## config.mk

```make
export PLATFORM = ihp-sg13g2
export DESIGN_NAME = sentinel_wb_arbiter_flat
export DESIGN_NICKNAME = d
export VERILOG_FILES = /design/src/rtl/sentinel_wb_pkg.sv /design/src/rtl/sentinel_wb_arbiter_if.sv /design/src/rtl/sentinel_wb_watchdog.sv /design/src/rtl/sentinel_wb_arbiter.sv /design/src/flat_wrapper.sv
export SDC_FILE = /design/constraint.sdc
export NUM_CORES = 1
export LEC_CHECK = 0
export ABC_CLOCK_PERIOD_IN_PS = 1000
export BUFFER_PORTS_ARGS = -buffer_cell sg13g2_buf_2
export CAP_MARGIN = 0
export CORE_MARGIN = 20
export CORE_UTILIZATION = 34
export CTS_CLUSTER_SIZE = 7
export DETAILED_ROUTE_END_ITERATION = 8
export GPL_TIMING_DRIVEN = 0
export PLACE_DENSITY = 0.82
export SLEW_MARGIN = 20
export SYNTH_ARGS = -nofsm -noshare
export SYNTH_HDL_FRONTEND = slang
export SYNTH_SLANG_ARGS = --single-unit
export TNS_END_PERCENT = 100
```

## constraint.sdc

```tcl
create_clock -name clk -period 1 [get_ports clk]
set_input_delay 0.1 -clock clk [delete_from_list [all_inputs] [get_ports clk]]
set_output_delay 0.1 -clock clk [all_outputs]
set_load 0.005 [all_outputs]
```

## src/rtl/sentinel_wb_pkg.sv

```systemverilog
// Shared types and bus widths for the Sentinel Wishbone arbiter slice.
package sentinel_wb_pkg;

  localparam int WB_ADR_W = 30;
  localparam int WB_DAT_W = 32;
  localparam int WB_SEL_W = 4;

  typedef enum logic [1:0] {
    IDLE  = 2'd0,
    BUSY  = 2'd1,
    ABORT = 2'd2
  } arb_state_e;

  function automatic logic [1:0] grant_of(input logic owner);
    return owner ? 2'b10 : 2'b01;
  endfunction

endpackage

```

## src/rtl/sentinel_wb_arbiter_if.sv

```systemverilog
// Wishbone classic link; master drives the request, slave returns data and termination.
interface sentinel_wb_arbiter_if;
  import sentinel_wb_pkg::*;

  logic                cyc;
  logic                stb;
  logic                we;
  logic [WB_ADR_W-1:0] adr;
  logic [WB_SEL_W-1:0] sel;
  logic [WB_DAT_W-1:0] dat_w;
  logic [WB_DAT_W-1:0] dat_r;
  logic                ack;
  logic                err;

  modport master (output cyc, stb, we, adr, sel, dat_w, input dat_r, ack, err);
  modport slave  (input cyc, stb, we, adr, sel, dat_w, output dat_r, ack, err);

endinterface

```

## src/rtl/sentinel_wb_watchdog.sv

```systemverilog
// Wait-state counter: counts slave cycles without ack and flags the last allowed one.
module sentinel_wb_watchdog #(
  parameter int TIMEOUT = 8
) (
  input  logic clk,
  input  logic rst_n,
  input  logic run,
  input  logic clr,
  output logic expire
);

  localparam int TW = $clog2(TIMEOUT + 1);
  localparam logic [TW-1:0] CNT_LAST = TW'(TIMEOUT - 1);

  logic [TW-1:0] cnt_reg;

  // Saturates at CNT_LAST so a held cycle can never wrap back to a safe count.
  always_ff @(posedge clk or negedge rst_n) begin
    if (!rst_n) begin
      cnt_reg <= '0;
    end else if (clr) begin
      cnt_reg <= '0;
    end else if (run && (cnt_reg != CNT_LAST)) begin
      cnt_reg <= cnt_reg + 1'b1;
    end
  end

  assign expire = run && (cnt_reg == CNT_LAST);

endmodule

```

## src/rtl/sentinel_wb_arbiter.sv

```systemverilog
// Two-master round-robin Wishbone arbiter with a bus watchdog that aborts stuck slave cycles.
module sentinel_wb_arbiter
  import sentinel_wb_pkg::*;
#(
  parameter int TIMEOUT = 8
) (
  input  logic                        clk,
  input  logic                        rst_n,
  sentinel_wb_arbiter_if.slave        m0,
  sentinel_wb_arbiter_if.slave        m1,
  sentinel_wb_arbiter_if.master       s,
  output logic [1:0]                  grant,
  output logic                        timeout_pulse
);

  arb_state_e state_reg, state_next;
  logic       owner_reg, owner_next;
  logic       last_reg, last_next;
  logic       abort_first_reg;
  logic       owner_cyc;
  logic       busy;
  logic       expire;
  logic       wd_run;
  logic       wd_clr;

  assign owner_cyc = owner_reg ? m1.cyc : m0.cyc;
  assign busy      = (state_reg == BUSY);
  assign wd_run    = s.cyc & ~s.ack;
  assign wd_clr    = s.ack | ~busy;

  sentinel_wb_watchdog #(.TIMEOUT(TIMEOUT)) u_watchdog (
    .clk    (clk),
    .rst_n  (rst_n),
    .run    (wd_run),
    .clr    (wd_clr),
    .expire (expire)
  );

  // last starts at 1 so master 0 wins the first tie after reset.
  always_ff @(posedge clk or negedge rst_n) begin
    if (!rst_n) begin
      state_reg       <= IDLE;
      owner_reg       <= 1'b0;
      last_reg        <= 1'b1;
      abort_first_reg <= 1'b0;
    end else begin
      state_reg       <= state_next;
      owner_reg       <= owner_next;
      last_reg        <= last_next;
      abort_first_reg <= busy && (state_next == ABORT);
    end
  end

  always_comb begin
    state_next = state_reg;
    owner_next = owner_reg;
    last_next  = last_reg;
    case (state_reg)
      IDLE: begin
        if (m0.cyc || m1.cyc) begin
          state_next = BUSY;
          owner_next = (m0.cyc && m1.cyc) ? ~last_reg : m1.cyc;
        end
      end
      BUSY: begin
        if (!owner_cyc) begin
          state_next = IDLE;
          last_next  = owner_reg;
        end else if (expire) begin
          state_next = ABORT;
        end
      end
      ABORT: begin
        if (!owner_cyc) begin
          state_next = IDLE;
          last_next  = owner_reg;
        end
      end
      default: state_next = IDLE;
    endcase
  end

  // The slave only sees the owner while BUSY; ABORT keeps the grant but releases the bus.
  always_comb begin
    s.cyc         = 1'b0;
    s.stb         = 1'b0;
    s.we          = 1'b0;
    s.adr         = '0;
    s.sel         = '0;
    s.dat_w       = '0;
    m0.ack        = 1'b0;
    m0.err        = 1'b0;
    m0.dat_r      = '0;
    m1.ack        = 1'b0;
    m1.err        = 1'b0;
    m1.dat_r      = '0;
    grant         = 2'b00;
    timeout_pulse = abort_first_reg;
    if (state_reg != IDLE) begin
      grant = grant_of(owner_reg);
    end
    if (busy) begin
      if (owner_reg) begin
        s.cyc    = m1.cyc;
        s.stb    = m1.stb;
        s.we     = m1.we;
        s.adr    = m1.adr;
        s.sel    = m1.sel;
        s.dat_w  = m1.dat_w;
        m1.ack   = m1.cyc & s.ack;
        m1.dat_r = s.dat_r;
      end else begin
        s.cyc    = m0.cyc;
        s.stb    = m0.stb;
        s.we     = m0.we;
        s.adr    = m0.adr;
        s.sel    = m0.sel;
        s.dat_w  = m0.dat_w;
        m0.ack   = m0.cyc & s.ack;
        m0.dat_r = s.dat_r;
      end
    end
    if (abort_first_reg) begin
      if (owner_reg) begin
        m1.err = 1'b1;
      end else begin
        m0.err = 1'b1;
      end
    end
  end

endmodule
```

## src/flat_wrapper.sv

```systemverilog
// flat-port wrapper written by rule: the top's interface ports become plain ports
module sentinel_wb_arbiter_flat import sentinel_wb_pkg::*;
#(
  parameter int TIMEOUT = 8
)
  (clk, rst_n, grant, timeout_pulse, m0_cyc, m0_stb, m0_we, m0_adr, m0_sel, m0_dat_w, m0_dat_r, m0_ack, m0_err, m1_cyc, m1_stb, m1_we, m1_adr, m1_sel, m1_dat_w, m1_dat_r, m1_ack, m1_err, s_cyc, s_stb, s_we, s_adr, s_sel, s_dat_w, s_dat_r, s_ack, s_err);
  sentinel_wb_arbiter_if m0_i ();
  sentinel_wb_arbiter_if m1_i ();
  sentinel_wb_arbiter_if s_i ();
  input  logic clk;
  input  logic rst_n;
  output logic [1:0] grant;
  output logic timeout_pulse;
  input wire logic [$bits(m0_i.cyc)-1:0] m0_cyc;
  input wire logic [$bits(m0_i.stb)-1:0] m0_stb;
  input wire logic [$bits(m0_i.we)-1:0] m0_we;
  input wire logic [$bits(m0_i.adr)-1:0] m0_adr;
  input wire logic [$bits(m0_i.sel)-1:0] m0_sel;
  input wire logic [$bits(m0_i.dat_w)-1:0] m0_dat_w;
  output wire logic [$bits(m0_i.dat_r)-1:0] m0_dat_r;
  output wire logic [$bits(m0_i.ack)-1:0] m0_ack;
  output wire logic [$bits(m0_i.err)-1:0] m0_err;
  input wire logic [$bits(m1_i.cyc)-1:0] m1_cyc;
  input wire logic [$bits(m1_i.stb)-1:0] m1_stb;
  input wire logic [$bits(m1_i.we)-1:0] m1_we;
  input wire logic [$bits(m1_i.adr)-1:0] m1_adr;
  input wire logic [$bits(m1_i.sel)-1:0] m1_sel;
  input wire logic [$bits(m1_i.dat_w)-1:0] m1_dat_w;
  output wire logic [$bits(m1_i.dat_r)-1:0] m1_dat_r;
  output wire logic [$bits(m1_i.ack)-1:0] m1_ack;
  output wire logic [$bits(m1_i.err)-1:0] m1_err;
  output wire logic [$bits(s_i.cyc)-1:0] s_cyc;
  output wire logic [$bits(s_i.stb)-1:0] s_stb;
  output wire logic [$bits(s_i.we)-1:0] s_we;
  output wire logic [$bits(s_i.adr)-1:0] s_adr;
  output wire logic [$bits(s_i.sel)-1:0] s_sel;
  output wire logic [$bits(s_i.dat_w)-1:0] s_dat_w;
  input wire logic [$bits(s_i.dat_r)-1:0] s_dat_r;
  input wire logic [$bits(s_i.ack)-1:0] s_ack;
  input wire logic [$bits(s_i.err)-1:0] s_err;
  assign m0_i.cyc = m0_cyc;
  assign m0_i.stb = m0_stb;
  assign m0_i.we = m0_we;
  assign m0_i.adr = m0_adr;
  assign m0_i.sel = m0_sel;
  assign m0_i.dat_w = m0_dat_w;
  assign m0_dat_r = m0_i.dat_r;
  assign m0_ack = m0_i.ack;
  assign m0_err = m0_i.err;
  assign m1_i.cyc = m1_cyc;
  assign m1_i.stb = m1_stb;
  assign m1_i.we = m1_we;
  assign m1_i.adr = m1_adr;
  assign m1_i.sel = m1_sel;
  assign m1_i.dat_w = m1_dat_w;
  assign m1_dat_r = m1_i.dat_r;
  assign m1_ack = m1_i.ack;
  assign m1_err = m1_i.err;
  assign s_cyc = s_i.cyc;
  assign s_stb = s_i.stb;
  assign s_we = s_i.we;
  assign s_adr = s_i.adr;
  assign s_sel = s_i.sel;
  assign s_dat_w = s_i.dat_w;
  assign s_i.dat_r = s_dat_r;
  assign s_i.ack = s_ack;
  assign s_i.err = s_err;
  sentinel_wb_arbiter #(.TIMEOUT(TIMEOUT)) u_core (.clk(clk), .rst_n(rst_n), .m0(m0_i), .m1(m1_i), .s(s_i), .grant(grant), .timeout_pulse(timeout_pulse));
endmodule
```

==> results by group, run 1 <==
Status
  • Outcome: finished with violations
  • Failing checks: setup timing

Clocking
  • H-tree levels: 1
  • Clk sink count: 9
  • CTS Root Cell: buf_4
  • CTS buffer count: 3
  • Clk Latency, worst-skew pair: between 0.15 and 0.2 ns
  • Reg clk slew, reported paths: about 0.04 ns
  • CTS tree: done
  • Clock buffer depth: 2

Drt
  • DR vias: about 4100
  • DR pass1 iterations: 5
  • Via density: 5.73
  • WL per Instance: about 33 um
  • DRT antenna net count: 0
  • DRT iter0 DRCs: between 300 and 400
  • WL final: around 24000 um
  • Residual DRC: 0

Timing
  • Worst-Margin Slew: approximately 0.24 ns
  • Setup TNS Final: -16.88 ns
  • RSZ-0062 raised after global routing: yes
  • Clock skew: 0.00247 ns
  • Fmax: ~840 MHz
  • Setup ws final: -0.188 ns
  • Slew HR: about nine tenths
  • Slew Limit Fails: 0
  • Final worst path period need: roughly 1.2 ns
  • Final count of negative-setup-slack endpoints: 133
  • Max-fanout violation count: 0
  • Fin. Hold Viols: 0
  • Final period util: 119%

Placement
  • Port-buffer cells: between 300 and 400
  • DP HPWL: about 18000 um
  • Pre-CTS setup slack: -0.286 ns
  • Gpl congestion: around 0.66

GRT
  • Initial antenna violation count: 0
  • Vias in the first global route: approximately 3500
  • First-pass GRT wire length: approximately 29000 um
  • GR Overflow Total: 0
  • Pin count of the biggest net entering global routing: 9
  • Total track usage: 13.6%

Die
  • Die area: approximately 20000 sq um
  • Starting Density: between 30% and 40%
  • Die Ht: 142 um
  • Top-Level Pins: roughly 310
  • Die width: around 140 um
  • Core Area: between 9000 and 10000 sq um
  • Row count: 26
  • N_taps: 0

Finish
  • Final net count: 895
  • Multi-input gate area: between 3000 and 4000 sq um
  • Ant diodes: 0
  • P&R area growth vs syn: 132%
  • # fillers: 404
  • Final Core Density: between 80% and 90%
  • FF+latch area: ~450 sq um
  • Max reg flops: 4
  • Share of layout cells above drive strength 1: between 60% and 70%

Logic synthesis
  • Syn avg cell area: 9.87 sq um
  • Area of the mapped netlist: about 3500 sq um
  • Seq/Total Area, Yosys: roughly 13%
  • Post-Syn Instances: approximately 360
  • Distinct cells, synth: 26
  • Synth Register Bits: 9
  • Synth Flop Type: dfrbpq_1
  • Synth warn: 1
  • Most common library cells after synthesis: nand2_1 (138), a21oi_1 (73), and2_1 (66)
  • Synth Net Count: 530
  • Top cells by area, synth: nand2_1 (29%), a21oi_1 (19%), and2_1 (17%), dfrbpq_1 (13%), buf_8 (5.4%)
  • Leading area contributor after synthesis: nand2_1
  • Top-count cell post-synth: nand2_1
  • Top-area cell type share of the netlist area: 28.5%

Setup path
  • Crit Path Category: reg2out
  • Crit path capture type: primary output
  • CP cell instances: nand2b_2 -> buf_8 -> nor2_2 -> buf_8 -> buf_16 -> and2_1 -> buf_2
  • Critical Path RT: approximately 0.90 ns
  • Slowest cell on the critical path: dfrbpq_2
  • Crit path arrival time: between 1 and 1.5 ns
  • Worst path buffer plus inverter count: 4
  • Crit path max-delay family: buffers and inverters
  • CP Max Fanout: 8
  • CP startpoint kind: register
  • CP dominant cell by count: buf_8
  • Largest stage delay, worst path: 0.19 ns

Flow run
  • MaxCap Viol Count: 0

Power and ir drop
  • VDD IR max: around 19 mV
  • PwrDens: roughly 1000 nW/um^2
  • Leakage: between 200 and 250 nW

Min path
  • Worst Hold Class: in2async
final cells by class:
type / instances / share of cell area (%)
clock inverter: 1 / 0.0667
multi-input combinational: 310 / 37.0
buffer: 27 / 7.29
clock buffer: 3 / 0.533
timing repair buffer: 365 / 49.3
inverter: 5 / 0.356
sequential: 9 / 5.47
cells in the final DEF, fill, tap and decap left out:
cell        n
inv_1       5
a21oi_2    53
nand2_1   125
o21ai_1     2
and2_1     66
buf_4       5
nand2_2    13
nand2b_1    2
nor2_1      3
buf_8      44
buf_1      12
dfrbpq_2    3
nand2b_2    1
a22oi_1     1
buf_16     12
nor4_1      1
nor4_2      4
nand3_1     1
nor2_2      4
mux2_1      1
and3_1      2
mux2_2      1
a21oi_1    21
inv_2       1
nor2b_2     2
and4_1      3
nor2b_1     1
dfrbpq_1    6
nand3b_1    2
nand4_1     1
buf_2     322
where the power goes:
part | switching, mW | total [mW] | internal (mW)
Sequential | 0.0364 | 0.624 | 0.588
Clock | 0.0863 | 0.199 | 0.113
Combinational | 3.36 | 7.67 | 4.31
Total | 3.48 | 8.49 | 5.01
what timing repair did:
action / CTS / global route
setup endpoints to repair: 144 / 141
hold buffers: 0 / 0
resized for setup: 137 / 82
cloned: 0 / 0
setup buffers: 13 / 8
pin swaps: 13 / 47
cells by family after synthesis:
logic type / synth area share (%)
muxes: 1.08
DFF: 12.6
buffers and inverters: 12.1
AOI/OAI and AO/OA: 20.1
and+or+nand+nor: 54.2
worst register-to-register path, stage delays in order, from the launching register on:
cell and delay (ns):
dfrbpq_2 0.21, buf_1 0.09, mux2_2 0.20, buf_8 0.09, buf_4 0.09, and3_1 0.09, nor4_2 0.09
final timing paths:
path                                                from                                       end  slack, ns  cells after the start
max in group asynchronous                          rst_n               u_core.last_reg$_DFFE_PN1P_       0.59                      2
hold / removal                                     rst_n  u_core.u_watchdog.cnt_reg[3]$_DFFE_PN0P_       0.10                      1
hold reg to reg              u_core.last_reg$_DFFE_PN1P_               u_core.last_reg$_DFFE_PN1P_       0.33                      1
setup reg to reg            u_core.owner_reg$_DFFE_PN0P_  u_core.u_watchdog.cnt_reg[0]$_DFFE_PN0P_       0.02                      6
setup / recovery           u_core.state_reg[1]$_DFF_PN0_                              m1_dat_r[14]      -0.19                      7
min in group clk                                   s_ack  u_core.u_watchdog.cnt_reg[1]$_DFFE_PN0P_       0.14                      2
layer usage:
layer | vias up | routed length, um | GRT usage [%]
Metal1 | 1881 | - | -
Metal4 | 8 | 1760 | 0.450
Metal3 | 275 | 11100 | 22.3
Metal5 | - | 59 | 0
Metal2 | 1962 | 11000 | 33.1
per-stage QoR:
step	hold WS, ns	instances	total power, mW	area (sq um)
6_report	0.104	720	8.49	8160
5_1_grt	0.102	720	8.86	8160
4_1_cts	0.103	717	7.32	7570
3_5_place_dp	0.270	700	5.41	6580
3_3_place_gp	0.282	668	5.04	6340
2_1_floorplan	0.158	356	2.90	3510
(Power assumes the default switching activity.)
==> run 2, diff against run 1 <==
--- a/config.mk
+++ b/config.mk
@@ -5,6 +5,7 @@
 export SDC_FILE = /design/constraint.sdc
 export NUM_CORES = 1
 export LEC_CHECK = 0
+export ABC_AREA = 1
 export ABC_CLOCK_PERIOD_IN_PS = 1000
 export BUFFER_PORTS_ARGS = -buffer_cell sg13g2_buf_2
 export CAP_MARGIN = 0
@@ -13,7 +14,7 @@
 export CTS_CLUSTER_SIZE = 7
 export DETAILED_ROUTE_END_ITERATION = 8
 export GPL_TIMING_DRIVEN = 0
-export PLACE_DENSITY = 0.82
+export PLACE_DENSITY = 0.83
 export SLEW_MARGIN = 20
 export SYNTH_ARGS = -nofsm -noshare
 export SYNTH_HDL_FRONTEND = slang
==> results by group, run 2 <==
Drt
  • WL Metal4: about 800 um
  • DR WL Metal3: around 8300 um
  • DRT iter0 DRCs: 263
  • DR vias: roughly 3700
  • Metal2 WL: approximately 12000 um
  • Residual DRC: 0
  • WL per Instance: approximately 28 um
  • WL final: 20900 um
  • DR pass1 iterations: 4
  • Via density: a little under 5
  • DRT antenna net count: 0

Logic synthesis
  • Most common library cells after synthesis: inv_1 (110), nand2_1 (84), o21ai_1 (73)
  • Syn avg cell area: slightly below 9 sq um
  • Area of the mapped netlist: roughly 3400 sq um
  • Largest family of logic cells by synthesized area: simple AND/OR/NAND/NOR gates
  • Top cells by area, synth: o21ai_1 (19%), nand2_1 (18%), inv_1 (17%), nor2_1 (15%), dfrbpq_1 (13%)
  • XOR/XNOR share of the synthesized area: less than 1%
  • Distinct cells, synth: 19
  • Synth warn: 1
  • Seq/Total Area, Yosys: between 10% and 20%
  • Compound-cell area share of the yosys netlist: between 10% and 20%
  • Mux cell area share after synthesis: 0%
  • Post-Syn Instances: 393
  • Synth Register Bits: 9
  • Top-count cell post-synth: inv_1
  • Simple-gate share of the synthesized area: between 30% and 40%
  • Top-area cell type share of the netlist area: 19.3%
  • Synth Flop Type: dfrbpq_1
  • Synth Net Count: 567
  • Leading area contributor after synthesis: o21ai_1

Finish
  • Ant diodes: 0
  • Max reg flops: 4
  • Final net count: about 900
  • Most frequent cells in the layout: buf_2 (320), inv_1 (111), o21ai_1 (73), nand2_1 (66), nor2_2 (40)
  • Most common cell after layout, fill and taps aside: buf_2
  • P&R area growth vs syn: 120%
  • Final Cell Area: 7580 sq um
  • Multi-input gate area: around 2200 sq um
  • # fillers: 430
  • FF+latch area: around 440 sq um
  • Share of layout cells above drive strength 1: between 50% and 60%

Timing
  • Setup ws final: -0.267 ns
  • Final worst path period need: roughly 1.3 ns
  • RSZ-0062 raised after global routing: yes
  • Clock skew: about 0.00029 ns
  • Worst-Margin Slew: roughly 0.24 ns
  • Final period util: 127%
  • Fin. Hold Viols: 0
  • Setup TNS Final: -28.51 ns
  • Slew Limit Fails: 0
  • Fmax: between 700 and 800 MHz
  • Max-fanout violation count: 0
  • WHS: approximately 0.11 ns
  • Final count of negative-setup-slack endpoints: about 130
  • Slew HR: between 90% and 100%

Clocking
  • CTS tree: done
  • Clk Latency, worst-skew pair: about 0.17 ns
  • H-tree levels: 1
  • CTS Root Cell: buf_4
  • Clock buffer depth: 2
  • Clk sink count: 9
  • Reg clk slew, reported paths: 0.04 ns
  • CTS buffer count: 3
  • Hold-fix buffers, CTS: 0

GRT
  • Total track usage: a little over an eighth
  • First-pass GRT wire length: approximately 27000 um
  • GR Overflow Total: 0
  • Vias in the first global route: roughly 3400
  • Pin count of the biggest net entering global routing: 9
  • Initial antenna violation count: 0

Placement
  • Gpl congestion: between 0.6 and 0.7
  • Port-buffer cells: between 300 and 400
  • DP HPWL: 17200 um
  • Dpl cell area: 6440 sq um

Setup path
  • Largest stage delay, worst path: 0.20 ns
  • Crit Path Category: reg2out
  • CP cell instances: inv_2 -> nand2_2 -> nor2_2 -> buf_8 -> buf_16 -> buf_16 -> buf_16 -> buf_16 -> nand2_2 -> o21ai_1 -> buf_2
  • Critical Path RT: about 0.90 ns
  • R2R setup slack: -0.01 ns
  • Reg-to-reg critical path startpoint: u_core.state_reg[1]$_DFF_PN0_
  • Crit path capture type: primary output
  • CP dominant cell by count: buf_16
  • Crit path arrival time: 1.17 ns
  • CP Max Fanout: 8
  • CP Launch Point: u_core.state_reg[1]$_DFF_PN0_
  • Slowest cell on the critical path: dfrbpq_1
  • R2r endpoint: u_core.u_watchdog.cnt_reg[0]$_DFFE_PN0P_
  • CP startpoint kind: register
  • Number of cells on the worst reg-to-reg path: 7

Die
  • Top-Level Pins: approximately 310
  • N_taps: 0
  • Core Area: roughly 9500 sq um
  • Die width: 141 um
  • Die Ht: approximately 140 um
  • Die area: between 15000 and 20000 sq um
  • Starting Density: 36.3%
  • Row count: 25

Status
  • Failing checks: setup timing
  • Outcome: finished with violations

Flow run
  • MaxCap Viol Count: 0

Power and ir drop
  • Leakage: between 200 and 250 nW
  • PwrDens: roughly 960 nW/um^2
  • VDD IR max: between 10 and 15 mV

Min path
  • Worst Hold Class: in2async
==> run 2: worst max-delay path by stage <==
stage / endpoint / cells past startpoint
after floorplan: s_adr[19] / 8
after global placement: s_dat_w[11] / 8
after detailed placement: s_adr[17] / 11
after CTS: s_adr[20] / 10
after global routing: s_adr[14] / 11
final: s_adr[14] / 11
==> run 2: what timing repair did <==
item / CTS / global route
resized for setup: 127 / 24
pin swaps: 11 / 15
setup buffers: 12 / 10
setup endpoints to repair: 139 / 138
==> run 2: through the flow <==
step	setup WS, ns	utilization (%)	power (mW)	std cells
floorplan	0.219	-	2.71	393
global placement	0.0402	66.1	4.82	705
detailed placement	-0.514	67.9	5.13	728
CTS	-0.202	77.6	6.83	743
global route	-0.320	79.9	7.68	751
finish	-0.267	79.9	7.27	751
==> run 2: cells by family after synthesis <==
logic type | count (synthesis)
flip-flops | 9
AND/OR/NAND/NOR | 171
XOR/XNOR | 1
AO/OA/AOI/OAI | 74
buffers and inverters | 138
==> run 2: routing by layer <==
layer,global-route usage (%),part of all wire [%],vias up
Metal1,-,-,1865
Metal2,35.6,56,1687
Metal3,18.9,40,150
Metal4,0,3.8,6
Metal5,0,0.22,-
==> run 2: area by class of cell <==
| cell class | instances | share of cell area, % |
|---|---|---|
| Buffer | 21 | 6.08 |
| Clock inverter | 1 | 0.0718 |
| Multi-Input combinational cell | 246 | 28.7 |
| Clock buffer | 3 | 0.575 |
| Timing Repair Buffer | 356 | 50.2 |
| Inverter | 115 | 8.48 |
| Sequential cell | 9 | 5.87 |
==> run 2: where the power goes <==
part	internal [mW]	switching (mW)
logic	3.60	2.83
clock network	0.113	0.0897
registers	0.598	0.0402
total	4.31	2.96
==> run 2: critical path, delay by kind of cell, from the launching register on <==
| family | cells | cell delay [ns] |
|---|---|---|
| and+or+nand+nor | 3 | 0.23 |
| DFF | 1 | 0.20 |
| AOI/OAI and AO/OA | 1 | 0.05 |
| buffers and inverters | 7 | 0.54 |
